## src/rtl/mipi_csi2_pkg.sv

```systemverilog
// Shared definitions for the CSI-2 packet layer.
//   - data type codes for the short packets and the supported RAW formats
//   - parser state enum and data-type classification enum
//   - CRC-16 constants and a byte-wise CRC update helper
//   - group size (bytes per unpack group) as a function of data type
package mipi_csi2_pkg;

    localparam logic [5:0] DT_FS    = 6'h00;
    localparam logic [5:0] DT_FE    = 6'h01;
    localparam logic [5:0] DT_LS    = 6'h02;
    localparam logic [5:0] DT_LE    = 6'h03;
    localparam logic [5:0] DT_RAW8  = 6'h2A;
    localparam logic [5:0] DT_RAW10 = 6'h2B;
    localparam logic [5:0] DT_RAW12 = 6'h2C;

    // x^16+x^12+x^5+1 in bit-reversed form, because bytes are shifted in LSB first
    localparam logic [15:0] CRC_POLY = 16'h8408;
    localparam logic [15:0] CRC_SEED = 16'hFFFF;

    typedef enum logic [2:0] {
        IDLE,
        HEADER,
        PAYLOAD,
        CRC,
        DRAIN
    } state_t;

    typedef enum logic [2:0] {
        DTC_FS,
        DTC_FE,
        DTC_SHORT,
        DTC_RAW,
        DTC_BAD
    } dt_class_t;

    function automatic logic [2:0] group_size(input logic [5:0] dt);
        case (dt)
            DT_RAW10: return 3'd5;
            DT_RAW12: return 3'd3;
            default:  return 3'd1;
        endcase
    endfunction

    function automatic dt_class_t classify_dt(input logic [5:0] dt);
        case (dt)
            DT_FS:                       return DTC_FS;
            DT_FE:                       return DTC_FE;
            DT_LS, DT_LE:                return DTC_SHORT;
            DT_RAW8, DT_RAW10, DT_RAW12: return DTC_RAW;
            default:                     return (dt < 6'h10) ? DTC_SHORT : DTC_BAD;
        endcase
    endfunction

    function automatic logic [15:0] crc16_byte(input logic [15:0] crc, input logic [7:0] data);
        logic [15:0] c;
        c = crc;
        for (int unsigned i = 0; i < 8; i++) begin
            if (c[0] ^ data[i])
                c = (c >> 1) ^ CRC_POLY;
            else
                c = c >> 1;
        end
        return c;
    endfunction

endpackage

```

## src/rtl/mipi_csi2_crc16.sv

```systemverilog
// Registered CSI-2 payload CRC-16 accumulator.
//   clk, reset : clock and synchronous active-high reset (reset loads the seed)
//   init       : reload the seed
//   en         : fold din into the running CRC
//   din        : payload byte
//   crc        : current CRC state
module mipi_csi2_crc16
    import mipi_csi2_pkg::*;
(
    input  logic        clk,
    input  logic        reset,
    input  logic        init,
    input  logic        en,
    input  logic [7:0]  din,
    output logic [15:0] crc
);

    always_ff @(posedge clk) begin
        if (reset || init)
            crc <= CRC_SEED;
        else if (en)
            crc <= crc16_byte(crc, din);
    end

endmodule

```

## src/rtl/mipi_csi2_unpack.sv

```systemverilog
// CSI-2 packet layer: parses short/long packet headers from the PHY byte
// stream, unpacks RAW8/RAW10/RAW12 payloads into MSB-aligned pixels, checks
// payload CRC and word-count integrity, and drives pixel/line/frame strobes.
//   clk, reset            : byte clock, synchronous active-high reset
//   enable                : parser enable; low flushes the parser and outputs
//   phy_we, phy_dvo       : HS burst active, byte valid
//   phy_data              : received byte
//   vc_filter_en/vc_select: optional virtual channel filter
//   dato, dvo             : pixel and pixel valid
//   lvo, fvo              : line valid, frame valid
//   frame_count           : accepted frame-end count (wraps)
//   err_crc/trunc/wc/dtype: one-cycle error pulses
module mipi_csi2_unpack
    import mipi_csi2_pkg::*;
#(
    parameter int unsigned PIXEL_WIDTH     = 12,
    parameter int unsigned QUEUE_DEPTH     = 8,
    parameter int unsigned FRAME_CNT_WIDTH = 16
)
(
    input  logic                       clk,
    input  logic                       reset,
    input  logic                       enable,
    input  logic                       phy_we,
    input  logic                       phy_dvo,
    input  logic [7:0]                 phy_data,
    input  logic                       vc_filter_en,
    input  logic [1:0]                 vc_select,
    output logic [PIXEL_WIDTH-1:0]     dato,
    output logic                       dvo,
    output logic                       lvo,
    output logic                       fvo,
    output logic [FRAME_CNT_WIDTH-1:0] frame_count,
    output logic                       err_crc,
    output logic                       err_trunc,
    output logic                       err_wc,
    output logic                       err_dtype
);

    localparam int unsigned QAW  = $clog2(QUEUE_DEPTH);
    localparam int unsigned PTRW = QAW + 1;

    state_t            state;
    logic [1:0]        hdr_idx;
    logic [1:0]        hdr_vc;
    logic [5:0]        hdr_dt;
    logic [15:0]       wc;
    logic [7:0]        grp [4];
    logic [2:0]        grp_cnt;
    logic [7:0]        crc_lo;
    logic              crc_idx;
    logic              pkt_open;
    logic              pkt_id;
    logic              cur_id;
    logic              fe_pend;

    logic [PIXEL_WIDTH-1:0] q_pix [QUEUE_DEPTH];
    logic                   q_id  [QUEUE_DEPTH];
    logic [PTRW-1:0]        wr_ptr;
    logic [PTRW-1:0]        rd_ptr;

    logic                   byte_ok;
    logic                   vc_ok;
    dt_class_t              dtc;
    logic [2:0]             gsize;
    logic                   grp_done;
    logic [2:0]             npx;
    logic [15:0]            raw16 [4];
    logic [PIXEL_WIDTH-1:0] px    [4];
    logic [QAW-1:0]         widx  [4];
    logic                   q_empty;
    logic                   head_id;
    logic                   pop;
    logic                   dvo_n;
    logic                   lvo_n;
    logic [15:0]            crc_val;
    logic                   crc_init;
    logic                   crc_en;

    assign byte_ok  = phy_we && phy_dvo;
    assign vc_ok    = !vc_filter_en || (hdr_vc == vc_select);
    assign dtc      = classify_dt(hdr_dt);
    assign q_empty  = (wr_ptr == rd_ptr);
    assign head_id  = q_id[rd_ptr[QAW-1:0]];
    assign crc_init = (state == HEADER);
    assign crc_en   = (state == PAYLOAD) && byte_ok;

    mipi_csi2_crc16 u_crc (
        .clk   (clk),
        .reset (reset),
        .init  (crc_init),
        .en    (crc_en),
        .din   (phy_data),
        .crc   (crc_val)
    );

    // Group assembly: the group-completing byte is taken straight from
    // phy_data so the whole group lands in the queue on its accept edge.
    always_comb begin
        gsize    = group_size(hdr_dt);
        grp_done = (state == PAYLOAD) && byte_ok && (grp_cnt == gsize - 3'd1);
        npx      = 3'd1;
        for (int unsigned i = 0; i < 4; i++)
            raw16[i] = '0;
        case (hdr_dt)
            DT_RAW10: begin
                npx = 3'd4;
                for (int unsigned i = 0; i < 4; i++)
                    raw16[i] = {grp[i], phy_data[2*i +: 2], 6'b0};
            end
            DT_RAW12: begin
                npx      = 3'd2;
                raw16[0] = {grp[0], phy_data[3:0], 4'b0};
                raw16[1] = {grp[1], phy_data[7:4], 4'b0};
            end
            default: raw16[0] = {phy_data, 8'b0};
        endcase
        for (int unsigned i = 0; i < 4; i++) begin
            px[i]   = raw16[i][15 -: PIXEL_WIDTH];
            widx[i] = wr_ptr[QAW-1:0] + QAW'(i);
        end
    end

    // Each queue entry carries the toggling id of its packet. When the head
    // belongs to a different packet than the line being shown, one pop is
    // skipped so lvo drops for a cycle between back-to-back lines.
    always_comb begin
        pop   = 1'b0;
        dvo_n = 1'b0;
        lvo_n = lvo;
        if (!q_empty) begin
            if (lvo && (head_id != cur_id)) begin
                lvo_n = 1'b0;
            end else begin
                pop   = 1'b1;
                dvo_n = 1'b1;
                lvo_n = 1'b1;
            end
        end else if (lvo && (!pkt_open || (pkt_id != cur_id))) begin
            lvo_n = 1'b0;
        end
    end

    always_ff @(posedge clk) begin
        err_crc   <= 1'b0;
        err_trunc <= 1'b0;
        err_wc    <= 1'b0;
        err_dtype <= 1'b0;
        if (reset) begin
            state       <= IDLE;
            hdr_idx     <= '0;
            hdr_vc      <= '0;
            hdr_dt      <= '0;
            wc          <= '0;
            grp_cnt     <= '0;
            crc_lo      <= '0;
            crc_idx     <= 1'b0;
            pkt_open    <= 1'b0;
            pkt_id      <= 1'b0;
            cur_id      <= 1'b0;
            fe_pend     <= 1'b0;
            wr_ptr      <= '0;
            rd_ptr      <= '0;
            dato        <= '0;
            dvo         <= 1'b0;
            lvo         <= 1'b0;
            fvo         <= 1'b0;
            frame_count <= '0;
        end else if (!enable) begin
            state    <= IDLE;
            pkt_open <= 1'b0;
            fe_pend  <= 1'b0;
            wr_ptr   <= '0;
            rd_ptr   <= '0;
            dato     <= '0;
            dvo      <= 1'b0;
            lvo      <= 1'b0;
            fvo      <= 1'b0;
        end else begin
            dvo <= dvo_n;
            lvo <= lvo_n;
            if (pop) begin
                dato   <= q_pix[rd_ptr[QAW-1:0]];
                cur_id <= head_id;
                rd_ptr <= rd_ptr + PTRW'(1);
            end

            if (grp_done) begin
                for (int unsigned i = 0; i < 4; i++) begin
                    if (3'(i) < npx) begin
                        q_pix[widx[i]] <= px[i];
                        q_id[widx[i]]  <= pkt_id;
                    end
                end
                wr_ptr <= wr_ptr + PTRW'(npx);
            end

            // A frame end seen while pixels were still in flight closes the
            // frame once the last line has fully left.
            if (fe_pend && !lvo_n && q_empty) begin
                fvo     <= 1'b0;
                fe_pend <= 1'b0;
            end

            case (state)
                IDLE: begin
                    if (byte_ok) begin
                        hdr_vc  <= phy_data[7:6];
                        hdr_dt  <= phy_data[5:0];
                        hdr_idx <= 2'd1;
                        state   <= HEADER;
                    end
                end

                HEADER: begin
                    if (!phy_we) begin
                        err_trunc <= 1'b1;
                        state     <= IDLE;
                    end else if (phy_dvo) begin
                        hdr_idx <= hdr_idx + 2'd1;
                        case (hdr_idx)
                            2'd1: wc[7:0]  <= phy_data;
                            2'd2: wc[15:8] <= phy_data;
                            default: begin
                                state <= DRAIN;
                                if (vc_ok) begin
                                    case (dtc)
                                        DTC_FS: begin
                                            fvo     <= 1'b1;
                                            fe_pend <= 1'b0;
                                        end
                                        DTC_FE: begin
                                            frame_count <= frame_count + FRAME_CNT_WIDTH'(1);
                                            if (!lvo_n && q_empty)
                                                fvo <= 1'b0;
                                            else
                                                fe_pend <= 1'b1;
                                        end
                                        DTC_RAW: begin
                                            grp_cnt  <= '0;
                                            crc_idx  <= 1'b0;
                                            pkt_id   <= ~pkt_id;
                                            pkt_open <= (wc != 16'd0);
                                            state    <= (wc == 16'd0) ? CRC : PAYLOAD;
                                        end
                                        DTC_BAD: err_dtype <= 1'b1;
                                        default: ;
                                    endcase
                                end
                            end
                        endcase
                    end
                end

                PAYLOAD: begin
                    if (!phy_we) begin
                        err_trunc <= 1'b1;
                        pkt_open  <= 1'b0;
                        state     <= IDLE;
                    end else if (phy_dvo) begin
                        wc <= wc - 16'd1;
                        if (grp_done) begin
                            grp_cnt <= '0;
                        end else begin
                            grp[grp_cnt[1:0]] <= phy_data;
                            grp_cnt           <= grp_cnt + 3'd1;
                        end
                        if (wc == 16'd1) begin
                            pkt_open <= 1'b0;
                            err_wc   <= !grp_done;
                            state    <= CRC;
                        end
                    end
                end

                CRC: begin
                    if (!phy_we) begin
                        err_trunc <= 1'b1;
                        state     <= IDLE;
                    end else if (phy_dvo) begin
                        if (!crc_idx) begin
                            crc_lo  <= phy_data;
                            crc_idx <= 1'b1;
                        end else begin
                            err_crc <= ({phy_data, crc_lo} != crc_val);
                            state   <= DRAIN;
                        end
                    end
                end

                DRAIN: begin
                    if (!phy_we)
                        state <= IDLE;
                end

                default: state <= IDLE;
            endcase
        end
    end

endmodule

```

## config.mk

```make
export PLATFORM = ihp-sg13g2
export DESIGN_NAME = mipi_csi2_unpack
export DESIGN_NICKNAME = d
export VERILOG_FILES = /design/src/rtl/mipi_csi2_pkg.sv /design/src/rtl/mipi_csi2_crc16.sv /design/src/rtl/mipi_csi2_unpack.sv
export SDC_FILE = /design/constraint.sdc
export NUM_CORES = 1
export LEC_CHECK = 0
export BUFFER_PORTS_ARGS = -buffer_cell sg13g2_buf_1
export CAP_MARGIN = 20
export CORE_ASPECT_RATIO = 0.75
export CORE_MARGIN = 25
export CORE_UTILIZATION = 45
export CTS_CLUSTER_SIZE = 7
export DETAILED_ROUTE_END_ITERATION = 12
export GPL_ROUTABILITY_DRIVEN = 0
export PLACE_DENSITY_LB_ADDON = 0.2
export SKIP_CTS_REPAIR_TIMING = 1
export SLEW_MARGIN = 20
export SYNTH_ARGS = -nofsm -noshare
export SYNTH_HDL_FRONTEND = slang
export SYNTH_SLANG_ARGS = --single-unit
```

## constraint.sdc

```tcl
create_clock -name clk -period 3.2 [get_ports clk]
set_input_delay 0.32 -clock clk [delete_from_list [all_inputs] [get_ports clk]]
set_output_delay 0.32 -clock clk [all_outputs]
set_load 0.02 [all_outputs]
```

Yosys cells after proc, flatten, opt, wreduce, memory -nomap -nowiden
Memories as Yosys holds them, arrays and structs flattened. A register that Yosys moved wholly into a read port is not among the register bits.
Cells that the tools add are included.
Widths: inputs -> output; s select.

cells by class
  divide/modulo/power cells = 0
  multiply operators = 0
  $add $sub $neg = 10
  equality and inequality tests = 41
  reductions and logical operators = 44
  bitwise logic cells = 28
  mux-type cells = 132
  shift-type cells = 0
  magnitude comparators = 5

operators by type and width
  operator               number
  $mux 16                26
  $pmux 16 s2            3
  $mux 3                 24
  $mux 1                 63
  $mux 32                1
  $reduce_and 7->1       4
  $ne 2x2->1 const B     13
  $not 2->3              8
  $eq 6x6->1 const B     3
  $pmux 3 s2             3
  $reduce_and 9->1       2
  $add 16x1->16 const B  1
  $eq 16x1->1 const B    1
  $logic_not 16->1       1
  $mux 8                 2
  $ne 16x16->1           1
  $reduce_and 8->1       2
  $reduce_bool 16->1     1
  $sub 16x1->16 const B  1
  $ne 3x3->1 const B     5
  $pmux 3 s5             1
  $eq 6x2->1 const B     2
  $not 1->1              12
  $pmux 3 s4             1
  37 further kinds       79

word-level totals
  word-level logic and storage cells = 287
  memories kept = 3
  bits in writable memories = 136
  latch bits = 0
  memory bits (read-only) = 0
  input port bits = 16
  output and inout port bits = 35
  register bits = 92

memory list
  memory  depth  bits a word  read ports  clocked after memory_dff  wr ports  line                    RTL
  q_pix   8      12           1           1                         4         mipi_csi2_unpack.sv:57  logic [PIXEL_WIDTH-1:0] q_pix [QUEUE_DEPTH];
  grp     4      8            4           0                         1         mipi_csi2_unpack.sv:48  logic [7:0] grp [4];
  q_id    8      1            1           1                         4         mipi_csi2_unpack.sv:58  logic q_id [QUEUE_DEPTH];

Depth between registers and ports, before layout
  depth after elaboration = 30
  mapped depth = 13
  mapped depth without buffers = 7

By module
From an unflattened synthesis, not the netlist that was laid out.

second synthesis, totals
  cell total of the unflattened synthesis = 1888
  area total of the unflattened synthesis = 29280.4 um^2

modules (own cells, without submodules)
  module            area an instance (um^2)  seq. area each (um^2)  instances  cells each
  mipi_csi2_unpack  27702.0                  11120.5                1          1796
  mipi_csi2_crc16   1578.4                   783.8                  1          92

Worst setup path before layout
Ideal clock, no wire load.

  kind = input to register
  start = input port phy_dvo
  end = memory q_pix[6][4]
  slack = 1512 ps
  data required time = 3075 ps
  buffers on the path = 6
  data arrival time = 1563 ps
  setup time = 125 ps
  stages = 12
  cell sequence = buf_2 and2_1 buf_2 nand4_1 buf_2 buf_4 nor4_1 buf_2 buf_4 a21oi_1 a221oi_1 o21ai_1

RTL lines
  item                line                    RTL
  start: declaration  mipi_csi2_unpack.sv:25  input logic phy_dvo,
  end: declaration    mipi_csi2_unpack.sv:57

==> metrics.md <==
| Metric | Value |
|---|---|
| Num ports | 51 |
| Worst setup path class | reg -> reg |
| Peak supply drop | 4.515 mV |
| # clock sinks | 243 |
| Worst Setup End Kind | flop |
| Share of cells above drive strength 1 | 0.02934 |
| Metal3 Wirelength | 35730 um |
| Slew Limit Fails | 0 |
| Core Area | 61070 um^2 |
| Post-DP HPWL | 53510 um |
| Cts bufs inserted | 44 |
| Hold WS | 0.2805 ns |
| Antenna diodes | 0 |
| Post-synth top area share | 0.4222 |
| Hold endpoint | err_trunc$_SDFF_PP0_ |
| Wl on Metal2 | 28370 um |
| Yosys cell types | 36 |
| N_taps | 0 |
| Dominant cell type by area after synthesis | dfrbpq_1 |
| Worst hold start | phy_we |
| Worst skew pair latency | 0.27 ns |
| Avg WL per Cell | 31.94 um |
| Top post-synthesis cells by count | dfrbpq_1, nor2_1, o21ai_1 |
| Worst-path fanout max | 8 |
| Reg-to-reg setup timing slack | 0.56 ns |
| Drt first pass iters | 5 |
| Post-synthesis cell count | 1807 |
| FP Rows | 56 |
| Die width | 339.1 um |
| ANT nets after route | 0 |
| Max-Cap Viols | 0 |
| Die area | 90460 um^2 |
| CP required | 3.35 ns |
| Capture point of the worst reg-to-reg path | q_pix[1][1]$_SDFFE_PP0P_ |
| Die height | 266.8 um |
| First-pass GRT wire length | 101300 um |
| Drt drc | 0 |
| Mean Syn Cell Area | 15.61 um^2 |
| Max-fanout violation count | 0 |
| Worst-case clock buffer depth | 3 |
| Slew @ Worst Pin | 0.6652 ns |
| Min Tclk post-route | 2.643 ns |
| R2r startpoint | hdr_dt[2]$_SDFFE_PP0P_ |
| Hold Vio Cnt, Final | 0 |
| Overall power | 7.520 mW |
| Grt total ovfl | 0 |
| Hold depth | 2 |
| GRT Total Usage | 0.09483 |
| Pre-CTS setup slack | 0.6193 ns |
| DR WL Metal4 | 2004 um |
| H-tree levels | 3 |
| CTS Root Buffer Type | buf_16 |
| CTS tree | built |
| Port buffer count | 50 |
| Most common cell in the synthesized netlist | dfrbpq_1 |
| Reg clk slew, reported paths | 0.02 ns |
| Initial DRC count | 902 |
| CP Launch Type | flop |
| Nets@finish | 2091 |
| Mapped Area | 28200 um^2 |
| Register area share after synthesis | 0.4222 |
| Largest net degree at the start of global routing | 9 |
| Area grow syn2layout | 12.51% |
| Fmax | 378.4 MHz |
| Fill cells | 3459 |
| Final setup viols | 0 |
| Area contributors post-synth | dfrbpq_1, mux2_1, o21ai_1 |
| Setup TNS | 0 ns |
| Register-to-Register Path Depth | 8 |
| Worst endpoint data arrival time | 2.79 ns |
| Initial Utilization | 0.4618 |
| Cell leakage power | 1988 nW |
| Number of global-route vias before repair | 13980 |
| Yosys warning count | 1 |
| Tcrit/Tclk final | 0.8259 |
| Layout Skew | 0.009286 ns |
| Initial antenna violation count | 0 |
| Pwr/cell area | 237.0 nW/um^2 |
| Seq cells post-synth | 243 |
| Post-Route WL | 66400 um |
| Routed vias | 13460 |
| Slew margin rel. | 0.7347 |
| Setup ws final | 0.5572 ns |
| Vias/cell | 6.476 |
| Hold Crit Class | in -> reg |
| Top_reg_cell synth | dfrbpq_1 |
| RSZ-0062 raised after global routing | false |
| Outcome | finished, final reports clean |
## power breakdown
part           internal (mW)  switching, mW  total, mW
logic                 0.0534          0.139      0.193
clock network           2.23           1.04       3.27
registers               4.06        0.00355       4.06
total                   6.34           1.18       7.52
## cells by family (layout without fill, tap and decap cells)
logic type,count (synthesis),after routing,share of synthesized area
mux,154,154,0.1175
compound gates,408,408,0.1455
flops,243,243,0.4222
buf+inv,287,317,0.08178
other cells,1,243,0.0002574
xor+xnor,76,76,0.03912
simple gates,638,638,0.1937
## cells in the final DEF, fill, tap and decap left out, drive strengths merged, types with 6 or more instances in the layout
| master | count |
|---|---|
| and3 | 6 |
| and2 | 37 |
| mux2 | 128 |
| nor2b | 31 |
| dfrbpq | 243 |
| nand4 | 31 |
| tiehi | 243 |
| o21ai | 156 |
| nor4 | 21 |
| xor2 | 28 |
| nand2 | 150 |
| inv | 51 |
| mux4 | 26 |
| nand2b | 37 |
| nor2 | 172 |
| nand3 | 69 |
| or2 | 11 |
| a21o | 17 |
| nor3 | 56 |
| buf | 266 |
| a221oi | 34 |
| xnor2 | 48 |
| a21oi | 117 |
| nand3b | 8 |
| a22oi | 84 |
## cell type report
type / count / area, um^2 / area share
Tie cell: 243 / 1764 / 0.05558
Clock inverter: 1 / 7.258 / 0.0002287
Timing Repair Buffer: 217 / 1577 / 0.04969
Sequential cell: 243 / 11900 / 0.3752
Multi-Input combinational cell: 1276 / 13980 / 0.4407
Inverter: 50 / 272.2 / 0.008577
Clock buffer: 49 / 2223 / 0.07005
## flip-flops by register name, indices dropped and copies added (netlist names), 2 cells and up, named ones only
signal	cells
q_id	8
rd_ptr	4
hdr_idx	2
u_crc.crc	16
dato	12
wc	16
state	3
q_pix	96
wr_ptr	4
grp	32
frame_count	16
crc_lo	8
hdr_dt	6
hdr_vc	2
grp_cnt	3
## worst max-delay path, cell delays in order, from the launching register on
cell and delay, ns:
dfrbpq_1 0.23, nand3b_1 0.37, nor2_1 0.24, buf_1 0.24, xnor2_1 0.31, nor3_1 0.58, nand2_1 0.26, mux2_1 0.18
mux2_1 0.11
## stage by stage
step                        util  instances  instance area (um^2)
after floorplan                -       2049                 29960
after global placement    0.4831       2029                 29500
after detailed placement  0.4831       2029                 29500
after CTS                 0.5196       2079                 31730
after global routing      0.5196       2079                 31730
final                     0.5196       2079                 31730
## worst max path at each step
stage / start / slack, ns / depth (start not counted) / end
finish: hdr_dt[2]$_SDFFE_PP0P_ / 0.56 / 8 / q_pix[1][1]$_SDFFE_PP0P_
global route: hdr_dt[2]$_SDFFE_PP0P_ / 0.35 / 9 / grp[0][4]$_DFFE_PP_
CTS: hdr_dt[2]$_SDFFE_PP0P_ / 0.60 / 9 / grp[0][4]$_DFFE_PP_
detailed placement: hdr_dt[2]$_SDFFE_PP0P_ / 0.62 / 8 / q_pix[1][1]$_SDFFE_PP0P_
global placement: hdr_dt[2]$_SDFFE_PP0P_ / 0.62 / 9 / grp[0][2]$_DFFE_PP_
floorplan: phy_dvo / 1.51 / 12 / q_pix[6][4]$_DFFE_PP_
## metal layers
metal | share of wire | vias up | track usage
Metal1 | - | 6775 | -
Metal2 | 0.43 | 6238 | 0.1911
Metal3 | 0.54 | 427 | 0.1846
Metal4 | 0.030 | 24 | 0.001943
Metal5 | 0.0045 | - | 0.001193
(Power assumes the default switching activity.)
